**config.mk**
```make
export PLATFORM = asap7
export DESIGN_NAME = update_kl_flat
export DESIGN_NICKNAME = d
export VERILOG_FILES = /design/src/rtl/update_kl_if.sv /design/src/rtl/update_kl.sv /design/src/flat_wrapper.sv
export SDC_FILE = /design/constraint.sdc
export NUM_CORES = 1
export LEC_CHECK = 0
export BUFFER_PORTS_ARGS = -buffer_cell BUFx2_ASAP7_75t_R
export CAP_MARGIN = 20
export CORE_MARGIN = 1.2
export CORE_UTILIZATION = 25
export CORNER = BC
export DETAILED_ROUTE_END_ITERATION = 10
export GPL_TIMING_DRIVEN = 0
export SLEW_MARGIN = 20
export SYNTH_ARGS = -nofsm -noshare
export SYNTH_HDL_FRONTEND = slang
export SYNTH_SLANG_ARGS = --single-unit
```
**constraint.sdc**
```tcl
# times in ps, capacitances in fF
create_clock -name clk -period 624 [get_ports clk]
set_clock_uncertainty 5 [all_clocks]
set_input_delay 93.6 -clock clk [delete_from_list [all_inputs] [get_ports clk]]
set_output_delay 93.6 -clock clk [all_outputs]
set_load 5 [all_outputs]
```
**src/rtl/update_kl_if.sv**
```systemverilog
// Candidate-stack push channel: one survivor candidate per valid/ready transfer.
// Producer holds valid and all fields stable until the consumer returns ready.
interface update_kl_if #(
  parameter int W = 8
);
  logic         push_valid;
  logic         push_ready;
  logic [4:0]   push_position;
  logic [11:0]  push_addr;
  logic [W-1:0] push_i;
  logic [W-1:0] push_z;
  logic [W-1:0] push_k;
  logic [W-1:0] push_l;

  modport master (
    output push_valid, push_position, push_addr, push_i, push_z, push_k, push_l,
    input  push_ready
  );

  modport slave (
    input  push_valid, push_position, push_addr, push_i, push_z, push_k, push_l,
    output push_ready
  );
endinterface

```
**src/rtl/update_kl.sv**
```systemverilog
// Interval/counter update and classification of one candidate; enable-to-done 3 cycles (discard/hit), 4 (push).
// Backpressure: push held in PUSH until push_ready, one extra cycle per stalled cycle; new enables ignored while busy.
module update_kl #(
  parameter logic [2:0] EN_CODE = 3'b101,
  parameter int         W       = 8
) (
  input  logic          clk,
  input  logic          rst_n,
  input  logic [2:0]    en_update_kl,
  input  logic [4:0]    position,
  input  logic [11:0]   addr,
  input  logic [W-1:0]  i_in,
  input  logic [W-1:0]  z_in,
  input  logic [W-1:0]  k_in,
  input  logic [W-1:0]  l_in,
  input  logic [W-1:0]  c_base,
  input  logic [W-1:0]  occ_k,
  input  logic [W-1:0]  occ_l,
  update_kl_if.master   push,
  output logic          hit_valid,
  output logic [W-1:0]  hit_k,
  output logic [W-1:0]  hit_l,
  output logic          stop_seen,
  output logic          done,
  output logic          busy
);

  localparam logic [4:0] POS_A_MATCH = 5'd1;
  localparam logic [4:0] POS_T_MATCH = 5'd4;
  localparam logic [4:0] POS_A_SNP   = 5'd5;
  localparam logic [4:0] POS_T_SNP   = 5'd8;
  localparam logic [4:0] POS_A_DEL   = 5'd9;
  localparam logic [4:0] POS_T_DEL   = 5'd12;
  localparam logic [4:0] POS_A_INS   = 5'd13;
  localparam logic [4:0] POS_T_INS   = 5'd16;
  localparam logic [4:0] POS_STOP_1  = 5'd17;
  localparam logic [4:0] POS_STOP_2  = 5'd18;

  localparam logic [W+1:0] ONE_X = (W+2)'(1);
  localparam logic [W+1:0] MAX_X = (W+2)'((1 << W) - 1);

  typedef enum logic [2:0] {
    S_IDLE, S_CALC, S_CHECK, S_PUSH, S_RETIRE
  } state_t;

  typedef enum logic [2:0] {
    CL_NONE, CL_MATCH, CL_SNP, CL_DEL, CL_INS, CL_STOP
  } cls_t;

  state_t state, state_nxt;
  cls_t   cls;

  logic [4:0]   cap_pos;
  logic [11:0]  cap_addr;
  logic [W-1:0] cap_i, cap_z, cap_k, cap_l, cap_c, cap_ok, cap_ol;

  logic [W-1:0] calc_i;
  logic [W+1:0] calc_z, calc_k, calc_l;
  logic         calc_discard, calc_hit;

  logic         dec_i, dec_z;
  logic [W-1:0] i_new;
  logic [W+1:0] z_ext, z_new, sum_k, sum_l, k_new, l_new;
  logic         reject;

  logic         pv_q, pv_nxt;
  logic [4:0]   ppos_q, ppos_nxt;
  logic [11:0]  paddr_q, paddr_nxt;
  logic [W-1:0] pi_q, pi_nxt, pz_q, pz_nxt, pk_q, pk_nxt, pl_q, pl_nxt;
  logic         hit_valid_nxt, stop_seen_nxt, done_nxt;
  logic [W-1:0] hit_k_nxt, hit_l_nxt;

  always_comb begin
    cls = CL_NONE;
    if (cap_pos >= POS_A_MATCH && cap_pos <= POS_T_MATCH)    cls = CL_MATCH;
    else if (cap_pos >= POS_A_SNP && cap_pos <= POS_T_SNP)   cls = CL_SNP;
    else if (cap_pos >= POS_A_DEL && cap_pos <= POS_T_DEL)   cls = CL_DEL;
    else if (cap_pos >= POS_A_INS && cap_pos <= POS_T_INS)   cls = CL_INS;
    else if (cap_pos == POS_STOP_1 || cap_pos == POS_STOP_2) cls = CL_STOP;
  end

  // Two guard bits let C+Occ overflow past 2^W and z go negative without wrapping.
  always_comb begin
    dec_i = (cls == CL_MATCH) || (cls == CL_SNP) || (cls == CL_INS);
    dec_z = (cls == CL_SNP) || (cls == CL_DEL) || (cls == CL_INS);
    i_new = dec_i ? (cap_i - W'(1)) : cap_i;
    z_ext = {{2{cap_z[W-1]}}, cap_z};
    z_new = dec_z ? (z_ext - ONE_X) : z_ext;
    sum_k = {2'b00, cap_c} + {2'b00, cap_ok} + ONE_X;
    sum_l = {2'b00, cap_c} + {2'b00, cap_ol};
    k_new = (cls == CL_INS) ? {2'b00, cap_k} : sum_k;
    l_new = (cls == CL_INS) ? {2'b00, cap_l} : sum_l;
  end

  always_comb begin
    reject = calc_discard
           || ($signed(calc_z) < $signed((W+2)'(0)))
           || (calc_k > calc_l)
           || (calc_k > MAX_X)
           || (calc_l > MAX_X);
  end

  always_ff @(posedge clk) begin
    if (!rst_n) begin
      cap_pos      <= '0;
      cap_addr     <= '0;
      cap_i        <= '0;
      cap_z        <= '0;
      cap_k        <= '0;
      cap_l        <= '0;
      cap_c        <= '0;
      cap_ok       <= '0;
      cap_ol       <= '0;
      calc_i       <= '0;
      calc_z       <= '0;
      calc_k       <= '0;
      calc_l       <= '0;
      calc_discard <= 1'b0;
      calc_hit     <= 1'b0;
    end else begin
      if (state == S_IDLE && en_update_kl == EN_CODE) begin
        cap_pos  <= position;
        cap_addr <= addr;
        cap_i    <= i_in;
        cap_z    <= z_in;
        cap_k    <= k_in;
        cap_l    <= l_in;
        cap_c    <= c_base;
        cap_ok   <= occ_k;
        cap_ol   <= occ_l;
      end
      if (state == S_CALC) begin
        calc_i       <= i_new;
        calc_z       <= z_new;
        calc_k       <= k_new;
        calc_l       <= l_new;
        calc_discard <= (cls == CL_NONE) || (cls == CL_STOP);
        calc_hit     <= dec_i && (cap_i == '0);
      end
    end
  end

  always_comb begin
    state_nxt     = state;
    pv_nxt        = pv_q;
    ppos_nxt      = ppos_q;
    paddr_nxt     = paddr_q;
    pi_nxt        = pi_q;
    pz_nxt        = pz_q;
    pk_nxt        = pk_q;
    pl_nxt        = pl_q;
    hit_k_nxt     = hit_k;
    hit_l_nxt     = hit_l;
    hit_valid_nxt = 1'b0;
    stop_seen_nxt = 1'b0;
    done_nxt      = 1'b0;
    case (state)
      S_IDLE: begin
        if (en_update_kl == EN_CODE) state_nxt = S_CALC;
      end
      S_CALC: begin
        stop_seen_nxt = (cls == CL_STOP);
        state_nxt     = S_CHECK;
      end
      S_CHECK: begin
        if (reject) begin
          state_nxt = S_RETIRE;
        end else if (calc_hit) begin
          hit_valid_nxt = 1'b1;
          hit_k_nxt     = calc_k[W-1:0];
          hit_l_nxt     = calc_l[W-1:0];
          state_nxt     = S_RETIRE;
        end else begin
          pv_nxt    = 1'b1;
          ppos_nxt  = cap_pos;
          paddr_nxt = cap_addr;
          pi_nxt    = calc_i;
          pz_nxt    = calc_z[W-1:0];
          pk_nxt    = calc_k[W-1:0];
          pl_nxt    = calc_l[W-1:0];
          state_nxt = S_PUSH;
        end
      end
      S_PUSH: begin
        if (push.push_ready) begin
          pv_nxt    = 1'b0;
          state_nxt = S_RETIRE;
        end
      end
      S_RETIRE: begin
        done_nxt  = 1'b1;
        state_nxt = S_IDLE;
      end
      default: state_nxt = S_IDLE;
    endcase
  end

  always_ff @(posedge clk) begin
    if (!rst_n) begin
      state     <= S_IDLE;
      pv_q      <= 1'b0;
      ppos_q    <= '0;
      paddr_q   <= '0;
      pi_q      <= '0;
      pz_q      <= '0;
      pk_q      <= '0;
      pl_q      <= '0;
      hit_valid <= 1'b0;
      hit_k     <= '0;
      hit_l     <= '0;
      stop_seen <= 1'b0;
      done      <= 1'b0;
    end else begin
      state     <= state_nxt;
      pv_q      <= pv_nxt;
      ppos_q    <= ppos_nxt;
      paddr_q   <= paddr_nxt;
      pi_q      <= pi_nxt;
      pz_q      <= pz_nxt;
      pk_q      <= pk_nxt;
      pl_q      <= pl_nxt;
      hit_valid <= hit_valid_nxt;
      hit_k     <= hit_k_nxt;
      hit_l     <= hit_l_nxt;
      stop_seen <= stop_seen_nxt;
      done      <= done_nxt;
    end
  end

  assign busy               = (state != S_IDLE);
  assign push.push_valid    = pv_q;
  assign push.push_position = ppos_q;
  assign push.push_addr     = paddr_q;
  assign push.push_i        = pi_q;
  assign push.push_z        = pz_q;
  assign push.push_k        = pk_q;
  assign push.push_l        = pl_q;

endmodule

```
**src/flat_wrapper.sv**
```systemverilog
// flat-port wrapper written by rule: the top's interface ports become plain ports
module update_kl_flat 
#(
  parameter logic [2:0] EN_CODE = 3'b101,
  parameter int         W       = 8
)
  (clk, rst_n, en_update_kl, position, addr, i_in, z_in, k_in, l_in, c_base, occ_k, occ_l, hit_valid, hit_k, hit_l, stop_seen, done, busy, push_push_valid, push_push_position, push_push_addr, push_push_i, push_push_z, push_push_k, push_push_l, push_push_ready);
  update_kl_if #(.W(W)) push_i ();
  input  logic clk;
  input  logic rst_n;
  input  logic [2:0] en_update_kl;
  input  logic [4:0] position;
  input  logic [11:0] addr;
  input  logic [W-1:0] i_in;
  input  logic [W-1:0] z_in;
  input  logic [W-1:0] k_in;
  input  logic [W-1:0] l_in;
  input  logic [W-1:0] c_base;
  input  logic [W-1:0] occ_k;
  input  logic [W-1:0] occ_l;
  output logic hit_valid;
  output logic [W-1:0] hit_k;
  output logic [W-1:0] hit_l;
  output logic stop_seen;
  output logic done;
  output logic busy;
  output wire logic [$bits(push_i.push_valid)-1:0] push_push_valid;
  output wire logic [$bits(push_i.push_position)-1:0] push_push_position;
  output wire logic [$bits(push_i.push_addr)-1:0] push_push_addr;
  output wire logic [$bits(push_i.push_i)-1:0] push_push_i;
  output wire logic [$bits(push_i.push_z)-1:0] push_push_z;
  output wire logic [$bits(push_i.push_k)-1:0] push_push_k;
  output wire logic [$bits(push_i.push_l)-1:0] push_push_l;
  input wire logic [$bits(push_i.push_ready)-1:0] push_push_ready;
  assign push_push_valid = push_i.push_valid;
  assign push_push_position = push_i.push_position;
  assign push_push_addr = push_i.push_addr;
  assign push_push_i = push_i.push_i;
  assign push_push_z = push_i.push_z;
  assign push_push_k = push_i.push_k;
  assign push_push_l = push_i.push_l;
  assign push_i.push_ready = push_push_ready;
  update_kl #(.EN_CODE(EN_CODE), .W(W)) u_core (.clk(clk), .rst_n(rst_n), .en_update_kl(en_update_kl), .position(position), .addr(addr), .i_in(i_in), .z_in(z_in), .k_in(k_in), .l_in(l_in), .c_base(c_base), .occ_k(occ_k), .occ_l(occ_l), .push(push_i), .hit_valid(hit_valid), .hit_k(hit_k), .hit_l(hit_l), .stop_seen(stop_seen), .done(done), .busy(busy));
endmodule
```
==> results of run 1 <==
power by group:
part | internal (mW) | switching, mW | leakage [nW]
registers | 0.468 | 0.0156 | 29.9
logic | 0.0911 | 0.0973 | 63.5
clock network | 0.353 | 0.194 | 7.96
total | 0.912 | 0.307 | 101
layout by cell type, fill, tap and decap left out, types with 12 or more instances in the layout:
cell type,count
OR5x1,49
NAND2x1,98
AND3x1,15
INVx1,135
DFFHQNx1,182
BUFx2,227
BUFx16f,16
OR4x1,20
OA211x2,168
XNOR2x2,25
OA21x2,13
OR3x1,13
MAJx2,12
AO21x1,25
AND2x2,20
AOI21x1,13
worst paths after layout:
kind	startpoint	endpoint	cells past startpoint
worst max-delay path	u_core.cap_c[0]$_SDFFE_PN0P_	u_core.calc_l[8]$_SDFFE_PN0P_	13
worst min-delay path	u_core.calc_l[7]$_SDFFE_PN0P_	u_core.calc_l[7]$_SDFFE_PN0P_	1
worst max register to register	u_core.cap_c[0]$_SDFFE_PN0P_	u_core.calc_l[8]$_SDFFE_PN0P_	13
worst min register to register	u_core.calc_l[7]$_SDFFE_PN0P_	u_core.calc_l[7]$_SDFFE_PN0P_	1
routing by layer:
metal  global-route usage, %  vias to the layer above  part of all wire (%)
M7                         0                        -                     0
M6                         0                        0                     0
M5                      2.27                        0                   4.3
M3                      11.8                      543                    43
M4                      2.83                      105                    10
M2                      15.5                     5221                    42
M1                         -                     3669                     -
through the flow:
stage	util, %	hold WS, ps	setup WS [ps]	power (mW)	instances
floorplan	-	36.4	343	0.649	952
global placement	28.6	38.6	335	0.683	1264
detailed placement	28.6	39.0	333	0.685	1264
CTS	30.3	39.4	336	1.22	1296
global route	30.3	41.3	329	1.25	1296
finish	30.3	39.9	337	1.22	1296
final cells by class:
type	instances	area, sq um
Tap cell	164	4.78
Clock buffer	27	7.63
Clock inverter	5	0.481
Sequential cell	182	53.1
Inverter	136	5.96
Buffer	88	6.79
Timing Repair Buffer	148	10.8
Fill cell	2276	347
Multi-Input combinational cell	546	61.0
Yosys cell counts (3+ instances only):
library cell | count | area (sq um)
AND2x2 | 20 | 1.75
AND3x1 | 15 | 1.31
AND4x1 | 10 | 1.02
AND5x1 | 3 | 0.350
AO21x1 | 25 | 2.19
AOI211x1 | 6 | 1.05
AOI21x1 | 13 | 1.52
BUFx2 | 78 | 5.69
BUFx3 | 6 | 0.525
BUFx6f | 4 | 0.583
DFFHQNx1 | 182 | 53.1
INVx1 | 135 | 5.90
MAJx2 | 12 | 1.57
NAND2x1 | 98 | 8.57
NOR2x1 | 3 | 0.262
OA211x2 | 168 | 19.6
OA21x2 | 13 | 1.33
OA22x2 | 3 | 0.437
OAI21x1 | 5 | 0.583
OR2x2 | 11 | 0.962
OR3x1 | 13 | 1.14
OR4x1 | 20 | 2.04
OR5x1 | 49 | 5.72
XNOR2x1 | 3 | 0.525
XNOR2x2 | 25 | 4.01
XOR2x2 | 11 | 1.76
worst max-delay path, cell delays in order, from the launching register on:
cell	delay [ps]
DFFHQNx1	34
BUFx2	22
OR2x2	19
BUFx2	17
MAJx2	21
AO21x1	15
INVx1	9
FAx1	20
MAJx2	26
MAJx2	22
MAJx2	21
MAJx2	21
OAI22x1	11
AND2x2	17
kinds of logic after synthesis:
logic type,Yosys count,synth area share (%)
AO/OA/AOI/OAI,246,22.7
XOR/XNOR,40,5.11
adder cells (fa/ha/maj),14,1.56
buffers and inverters,224,10.1
flip-flops,182,41.9
AND/OR/NAND/NOR,246,18.7
state kept, by name (all words and copies together) (netlist names), 5 cells and up:
name	count
u_core.cap_addr	12
u_core.push.push_addr	12
u_core.calc_k	9
u_core.calc_l	9
u_core.calc_z	9
u_core.calc_i	8
u_core.cap_c	8
u_core.cap_i	8
u_core.cap_k	8
u_core.cap_l	8
u_core.cap_ok	8
u_core.cap_ol	8
u_core.cap_z	8
u_core.hit_k	8
u_core.hit_l	8
u_core.push.push_i	8
u_core.push.push_k	8
u_core.push.push_l	8
u_core.push.push_z	8
u_core.cap_pos	5
u_core.push.push_position	5
==> impl_metrics.tcl, run 1 <==
set metrics [dict create \
    status "complete, no violations" \
    die-height_um 24.9 \
    drc 0 \
    drt_iter0_markers 288 \
    m3_length_um 1480 \
    first_pass_iters 4 \
    drt-wirelength-per-cell_um 2.64 \
    area_growth_pct 18.7 \
    max_cap_violations 0 \
    grt_max_degree 17 \
    final.min_clock_period_ps 287 \
    crit_type "reg -> reg" \
    cts.sinks 182 \
    io_pins 149 \
    dpl.hpwl_um 2720 \
    ys_seq_elements 182 \
    syn_nets 1033 \
    clk_latency_ps 64 \
    routabilityCongestion 0.552 \
    fp-row-count 82 \
    detail-route-antenna-nets 0 \
    cts_tree "built" \
    postCtsHoldBufs 0 \
    powerDensity_mw_per_mm2 8110 \
    slew_headroom_pct 79.0 \
    syn-cell-area_sq_um 127 \
    finalCritPeriodShare_pct 46.0 \
    yosysUniqueCellTypes 41 \
    hold_viol_final 0 \
    worst_pin_slew_ps 67.0 \
    clk_pin_slew_ps 14 \
    path_max_fanout 7 \
    grt_pass1_wl_um 4990 \
    numPortBuffers 148 \
    rsz0062_at_grt "false" \
    syn-instance-count 952 \
    clockBufferDepth 2 \
    synth_warnings 1 \
    setup_viol 0 \
    ctsHtreeMaxLevel 4 \
    wl_m2_um 1440 \
    cts_root_buf "BUFx8" \
    grt.overflow.total 0 \
    vias_per_cell 7.36 \
    start_util_pct 25.5 \
    wl_um 3420 \
    end_kind "register" \
    die-area_sq_um 621 \
    yosysSeqAreaShare_pct 41.9 \
    nets 1200 \
    hold_class "reg -> reg" \
    async_flop_share_pct 0 \
    final_cell_area_sq_um 150 \
    grt_usage_pct 6.58 \
    rrSetupSlack_ps 337 \
    power.leakage_nw 101 \
    worstPathRequired_ps 673 \
    synth_ff_type "DFFHQNx1" \
    n_antenna_cell 0 \
    ir_worst_vdd_mv 2.70 \
    via_count 9538 \
    m4_length_um 350 \
    start_kind "register" \
    worstPathArrival_ps 336 \
    tns_ps 0 \
    die_w_um 24.9 \
    coreArea_sq_um 497 \
    numCtsBuffers 17 \
    grt_pass1_vias 8470 \
    cts_setup_buffers 0 \
    syn_avg_cell_area_sq_um 0.133 \
    placed_cell_area_sq_um 142 \
    timing.fmax_ghz 3.49 \
    drive_gt1_share_pct 47.7 \
    cts-resized-gates 0 \
    finalMaxSlewViolations 0 \
]
Note: power is estimated with default switching activity, not from simulation.
==> inputs of run 2 (changes only) <==
- ABC_AREA: default -> 1
- clock period: 624 -> 290 ps (I/O delays scaled with it)
==> run 2 against run 1 <==
Power rose to 3.2 times the previous value. Clock power up 95%. Largest power group is now registers. Critical endpoint is now u_core.calc_l[6]$_SDFFE_PN0P_. Sequential power rose to 3.0 times the previous value.
==> impl_metrics.tcl, run 2 <==
set metrics [dict create \
    synth_top_area_cell "DFFHQNx1" \
    powerDensity_mw_per_mm2 24200 \
    area_growth_pct 21.9 \
    first_pass_iters 3 \
    cts_setup_buffers 0 \
    hold_class "in -> reg" \
    io_pins 149 \
    finalMaxSlewViolations 0 \
    pwr-share-seq_pct 37.5 \
    syn_nets 1072 \
    vias_per_cell 6.38 \
    clk_latency_ps 62 \
    wl_m2_um 1370 \
    drc 0 \
    rsz0062_at_grt "false" \
    ys_seq_elements 182 \
    yosys.cell_count.top_type "DFFHQNx1" \
    fin_util_pct 30.8 \
    fp-row-count 84 \
    setup_slack_ps 41.6 \
    routabilityCongestion 0.558 \
    power_frac_clock_pct 27.7 \
    worstHoldStart "i_in[6]" \
    power.leakage_nw 99.8 \
    m3_length_um 1490 \
    nets 1312 \
    grt_usage_pct 6.13 \
    die-area_sq_um 638 \
    path_cells "NOR2x1 -> INVx1 -> OAI21x1 -> AO21x1 -> FAx1 -> NOR2x1 -> OA22x2 -> NAND2x1 -> AND3x1 -> OA21x2" \
    pwr-share-comb_pct 34.9 \
    cts_tree "built" \
    worstPathArrival_ps 293 \
    clk_pin_slew_ps 15 \
    p_int_mw 2.49 \
    crit_path_frequent_cell "NOR2x1" \
    synth_warnings 1 \
    worstPathRequired_ps 335 \
    cts.sinks 182 \
    detail-route-antenna-nets 0 \
    coreArea_sq_um 517 \
    cts_root_buf "BUFx8" \
    yosysUniqueCellTypes 41 \
    rrSetupSlack_ps 42 \
    yosys-top-cells-area "DFFHQNx1, AOI21x1, OAI21x1, NAND2x1, OA211x2" \
    numCtsBuffers 17 \
    yosysSeqAreaShare_pct 40.6 \
    ir_worst_vdd_mv 6.01 \
    reg2reg_depth 10 \
    grt_pass1_vias 8679 \
    ctsHtreeMaxLevel 4 \
    switching_share_pct 35.6 \
    wl_um 3200 \
    syn_avg_cell_area_sq_um 0.132 \
    p_sw_mw 1.38 \
    grt.overflow.total 0 \
    start_util_pct 25.3 \
    hold_viol_final 0 \
    mostFrequentLayoutCells "BUFx2, DFFHQNx1, INVx1" \
    finalCritPeriodShare_pct 85.7 \
    path_max_fanout 5 \
    synth_commonest_cells "DFFHQNx1, INVx1, NAND2x1" \
    via_count 9010 \
    crit_slowest_cell "DFFHQNx1" \
    crit_type "reg -> reg" \
    slew_headroom_pct 81.4 \
    final.min_clock_period_ps 248 \
    numPortBuffers 147 \
    drt_iter0_markers 133 \
    grt_max_degree 17 \
    m4_length_um 191 \
    max_cap_violations 0 \
    worst_pin_slew_ps 59.5 \
    syn-cell-area_sq_um 131 \
    tns_ps 0 \
    timing.fmax_ghz 4.03 \
    die_w_um 25.3 \
    crit_end "u_core.calc_l[6]$_SDFFE_PN0P_" \
    die-height_um 25.3 \
    worstSetupStartpoint "u_core.cap_c[0]$_SDFFE_PN0P_" \
    r2r-start "u_core.cap_c[0]$_SDFFE_PN0P_" \
    setup_viol 0 \
    n_antenna_cell 0 \
    end_kind "register" \
    r2r-end "u_core.calc_l[6]$_SDFFE_PN0P_" \
    async_flop_share_pct 0 \
    final_common_cell "BUFx2" \
    status "complete, no violations" \
    syn-instance-count 991 \
    post-place-ws_ps 40.3 \
    synth_top_area_share_pct 40.6 \
    grt_pass1_wl_um 4830 \
    synth_ff_type "DFFHQNx1" \
    drive_gt1_share_pct 41.5 \
    dpl.hpwl_um 2600 \
    start_kind "register" \
    critical-path-max-stage-delay_ps 51 \
    clockBufferDepth 2 \
    drt-wirelength-per-cell_um 2.26 \
]
-- run 2: cell count changes after synthesis, moves of 11 or more --
cell and delta:
OA211x2 -91, OAI21x1 +76, AOI21x1 +69, OR5x1 -49, NOR2x1 +38, BUFx2 -31, OA21x2 +20, OR4x1 -19
INVx1 +18, NOR2x2 +16, MAJx2 -11, OR3x1 -11
-- run 2: routing by layer --
| metal | global-route usage [%] | share of wire (%) |
|---|---|---|
| M2 | 14.0 | 43 |
| M3 | 11.8 | 47 |
| M4 | 1.82 | 6.0 |
| M5 | 2.31 | 4.5 |
| M6 | 0 | 0 |
| M7 | 0 | 0 |
-- run 2: timing repair --
item,4_1_cts,5_1_grt
gates resized for setup,0,0
endpoints found under the hold margin,74,0
hold buffers,74,0
-- run 2: worst min path at each step --
stage	to	slack, ps	depth (start not counted)
2_1_floorplan	u_core.push.push_addr[0]$_SDFFE_PN0P_	30	1
3_3_place_gp	u_core.push.push_position[0]$_SDFFE_PN0P_	31	1
3_5_place_dp	u_core.push.push_addr[0]$_SDFFE_PN0P_	31	1
4_1_cts	u_core.cap_ol[1]$_SDFFE_PN0P_	4	3
5_1_grt	u_core.cap_addr[0]$_SDFFE_PN0P_	6	3
6_report	u_core.cap_i[6]$_SDFFE_PN0P_	9	3
-- run 2: stage by stage --
stage | instance area, sq um | power (mW) | std cells | hold WS (ps)
finish | 159 | 3.86 | 1412 | 8.60
global route | 159 | 3.99 | 1412 | 5.53
CTS | 159 | 3.90 | 1412 | 4.17
detailed placement | 146 | 2.82 | 1306 | 31.2
global placement | 146 | 2.81 | 1306 | 31.1
floorplan | 131 | 2.55 | 991 | 30.1
-- run 2: cell type report --
cell class                      count  area (sq um)
Inverter                          154          6.75
Tap cell                          168          4.90
Buffer                             66          5.47
Timing Repair Buffer              221          16.1
Sequential cell                   182          53.1
Clock inverter                     10          1.43
Multi-Input combinational cell    589          65.3
Clock buffer                       22          6.17
Fill cell                        2440           358
-- run 2: cell families after synthesis --
family                     count (synthesis)  synth area share [%]
AOI/OAI and AO/OA                        325                  28.7
xor gates and xnor gates                  33                  4.10
adders and majority gates                  3                 0.413
buffers and inverters                    220                  9.35
DFF                                      182                  40.6
and+or+nand+nor                          228                  16.9
-- run 2: critical path, delay by kind of cell (launching register included) --
family                     cells  cell delay, ps
AOI/OAI and AO/OA              4              73
adders and majority gates      1              27
buffers and inverters          1              17
DFF                            1              51
and+or+nand+nor                4              63
-- run 2: power by group through the flow --
stage / combinational, mW / sequential, mW / clock (mW)
after detailed placement: 1.34 / 1.48 / 0
after global placement: 1.33 / 1.48 / 0
after CTS: 1.36 / 1.45 / 1.08
after global routing: 1.41 / 1.46 / 1.11
after floorplan: 1.10 / 1.46 / 0
final: 1.35 / 1.45 / 1.07
==> inputs of run 3 (changes only) <==
- CORE_UTILIZATION: 25 -> 50
- PLACE_DENSITY: default -> 0.73
==> run 3 against run 2 <==
Worst hold slack got worse by 4.6 ps. Cell count fell by 3.5%. Via count rose by 0.83%. Critical path depth did not move. Non-clock buffer count did not move. Setup slack improved by 1.6 ps. Wire length fell by 17%. First-iteration DRC count rose by 15%. Clock power fell by 16%. Critical path type unchanged. Largest power group unchanged. Highest routed layer unchanged.
==> impl_metrics.tcl, run 3 (synthesis results as in run 2) <==
set metrics [dict create \
    clk_latency_ps 65 \
    reg2reg_depth 10 \
    crit_end "u_core.hit_l[0]$_SDFFE_PN0P_" \
    worst_pin_slew_ps 59.4 \
    crit_type "reg -> reg" \
    cts_root_buf "BUFx4" \
    drc 0 \
    m3_length_um 1230 \
    power_frac_clock_pct 24.5 \
    nets 1312 \
    fillerInstances 1366 \
    worstPathRequired_ps 340 \
    slew_headroom_pct 81.4 \
    worstPathArrival_ps 297 \
    tns_ps 0 \
    p_int_mw 2.34 \
    r2r-start "u_core.calc_l[4]$_SDFFE_PN0P_" \
    p_sw_mw 1.33 \
    n_antenna_cell 0 \
    hold_viol_final 0 \
    setup_viol 0 \
    numCtsBuffers 17 \
    fp-row-count 59 \
    cts_setup_buffers 0 \
    timing.fmax_ghz 4.05 \
    hold_class "in -> reg" \
    drt_iter0_markers 153 \
    worstSetupStartpoint "u_core.calc_l[4]$_SDFFE_PN0P_" \
    critPathBufInv 1 \
    grt_usage_pct 9.38 \
    cts_tree "built" \
    power.leakage_nw 98.4 \
    status "complete, no violations" \
    start_util_pct 51.0 \
    mostFrequentLayoutCells "BUFx2, DFFHQNx1, INVx1" \
    grt_pass1_vias 8507 \
    timing.hold.ws_ps 4.03 \
    numPortBuffers 147 \
    crit_slowest_cell "DFFHQNx1" \
    first_pass_iters 3 \
    path_cells "XNOR2x2 -> NAND2x1 -> AO21x1 -> OA21x2 -> OA21x2 -> NAND2x2 -> NOR2x2 -> BUFx3 -> AND2x2 -> NOR2x2" \
    rrSetupSlack_ps 43 \
    routabilityCongestion 0.560 \
    coreArea_sq_um 256 \
    via_count 9085 \
    finalMaxSlewViolations 0 \
    io_pins 149 \
    die_w_um 18.6 \
    cts-resized-gates 0 \
    final.min_clock_period_ps 247 \
    worstSetupPathDepth 10 \
    grt_pass1_wl_um 4200 \
    pwr-share-comb_pct 36.3 \
    detail-route-antenna-nets 0 \
    cp_top_family "simple AND/OR/NAND/NOR gates" \
    power.total_mw 3.67 \
    rsz0062_at_grt "false" \
    grt.overflow.total 0 \
    area_growth_pct 20.1 \
    fin_util_pct 61.2 \
    finalCritPeriodShare_pct 85.1 \
    die-area_sq_um 345 \
    path_max_fanout 10 \
    powerDensity_mw_per_mm2 23400 \
    switching_share_pct 36.2 \
    vias_per_cell 6.67 \
    wl_um 2650 \
    drt-wirelength-per-cell_um 1.95 \
    pwr-share-seq_pct 39.2 \
    final_common_cell "BUFx2" \
    drive_gt1_share_pct 41.5 \
    r2r-end "u_core.hit_l[0]$_SDFFE_PN0P_" \
    dpl.hpwl_um 2080 \
    ctsHtreeMaxLevel 4 \
    ir_worst_vdd_mv 7.53 \
    wl_m2_um 1110 \
    max_cap_violations 0 \
    clk_pin_slew_ps 17 \
    end_kind "register" \
    start_kind "register" \
    m4_length_um 219 \
    grt_max_degree 18 \
    die-height_um 18.6 \
    cts.sinks 182 \
    critical-path-max-stage-delay_ps 52 \
    clockBufferDepth 2 \
]
==> run 3: worst reg2reg max path, stage delays in order, from the launching register on <==
cell      delay (ps)
DFFHQNx1          52
XNOR2x2           29
NAND2x1            6
AO21x1            16
OA21x2            17
OA21x2            27
NAND2x2           16
NOR2x2            15
BUFx3             25
AND2x2            21
NOR2x2             7
==> run 3: repair_timing <==
item	in CTS	in global routing
hold buffers	74	0
endpoints found under the hold margin	74	0
endpoints found under the setup margin	0	0
==> run 3: stage by stage <==
step	instances	setup WS [ps]	cell area (sq um)
after global routing	1362	36.7	157
final	1362	43.2	157
after global placement	1256	43.6	145
after CTS	1362	45.3	157
after detailed placement	1256	42.8	145
after floorplan	991	59.9	131
==> run 3: cell type report <==
cell class              instances  area [sq um]  share of cell area (%)
repair buffers                221          16.1                    10.3
clock inverters                10          1.97                    1.25
inverters                     154          6.75                    4.30
well taps                     118          3.44                    2.19
multi-input cells             589          65.3                    41.7
flip-flops and latches        182          53.1                    33.8
plain buffers                  66          5.47                    3.49
clock buffers                  22          4.71                    3.00
==> run 3: metal layers <==
layer / global-route usage, % / vias to the layer above / part of all wire (%)
M5: 2.58 / 0 / 3.5
M6: 0 / 0 / 0
M1: - / 3698 / -
M7: 0 / - / 0
M4: 2.53 / 88 / 8.3
M3: 18.0 / 421 / 46
M2: 22.8 / 4878 / 42
==> run 3: how the worst min path moves through the flow <==
stage | start | endpoint | cells past startpoint
floorplan | u_core.push.push_addr[0]$_SDFFE_PN0P_ | u_core.push.push_addr[0]$_SDFFE_PN0P_ | 1
global placement | u_core.push.push_i[6]$_SDFFE_PN0P_ | u_core.push.push_i[6]$_SDFFE_PN0P_ | 1
detailed placement | u_core.push.push_l[0]$_SDFFE_PN0P_ | u_core.push.push_l[0]$_SDFFE_PN0P_ | 1
CTS | occ_l[1] | u_core.cap_ol[1]$_SDFFE_PN0P_ | 3
global route | occ_l[1] | u_core.cap_ol[1]$_SDFFE_PN0P_ | 3
finish | z_in[4] | u_core.cap_z[4]$_SDFFE_PN0P_ | 3
==> run 3: power by group through the flow <==
stage	sequential [mW]	combinational, mW	clock (mW)
after floorplan	1.46	1.10	0
after global placement	1.48	1.31	0
after detailed placement	1.48	1.32	0
after CTS	1.44	1.34	0.904
after global routing	1.45	1.39	0.931
final	1.44	1.33	0.899
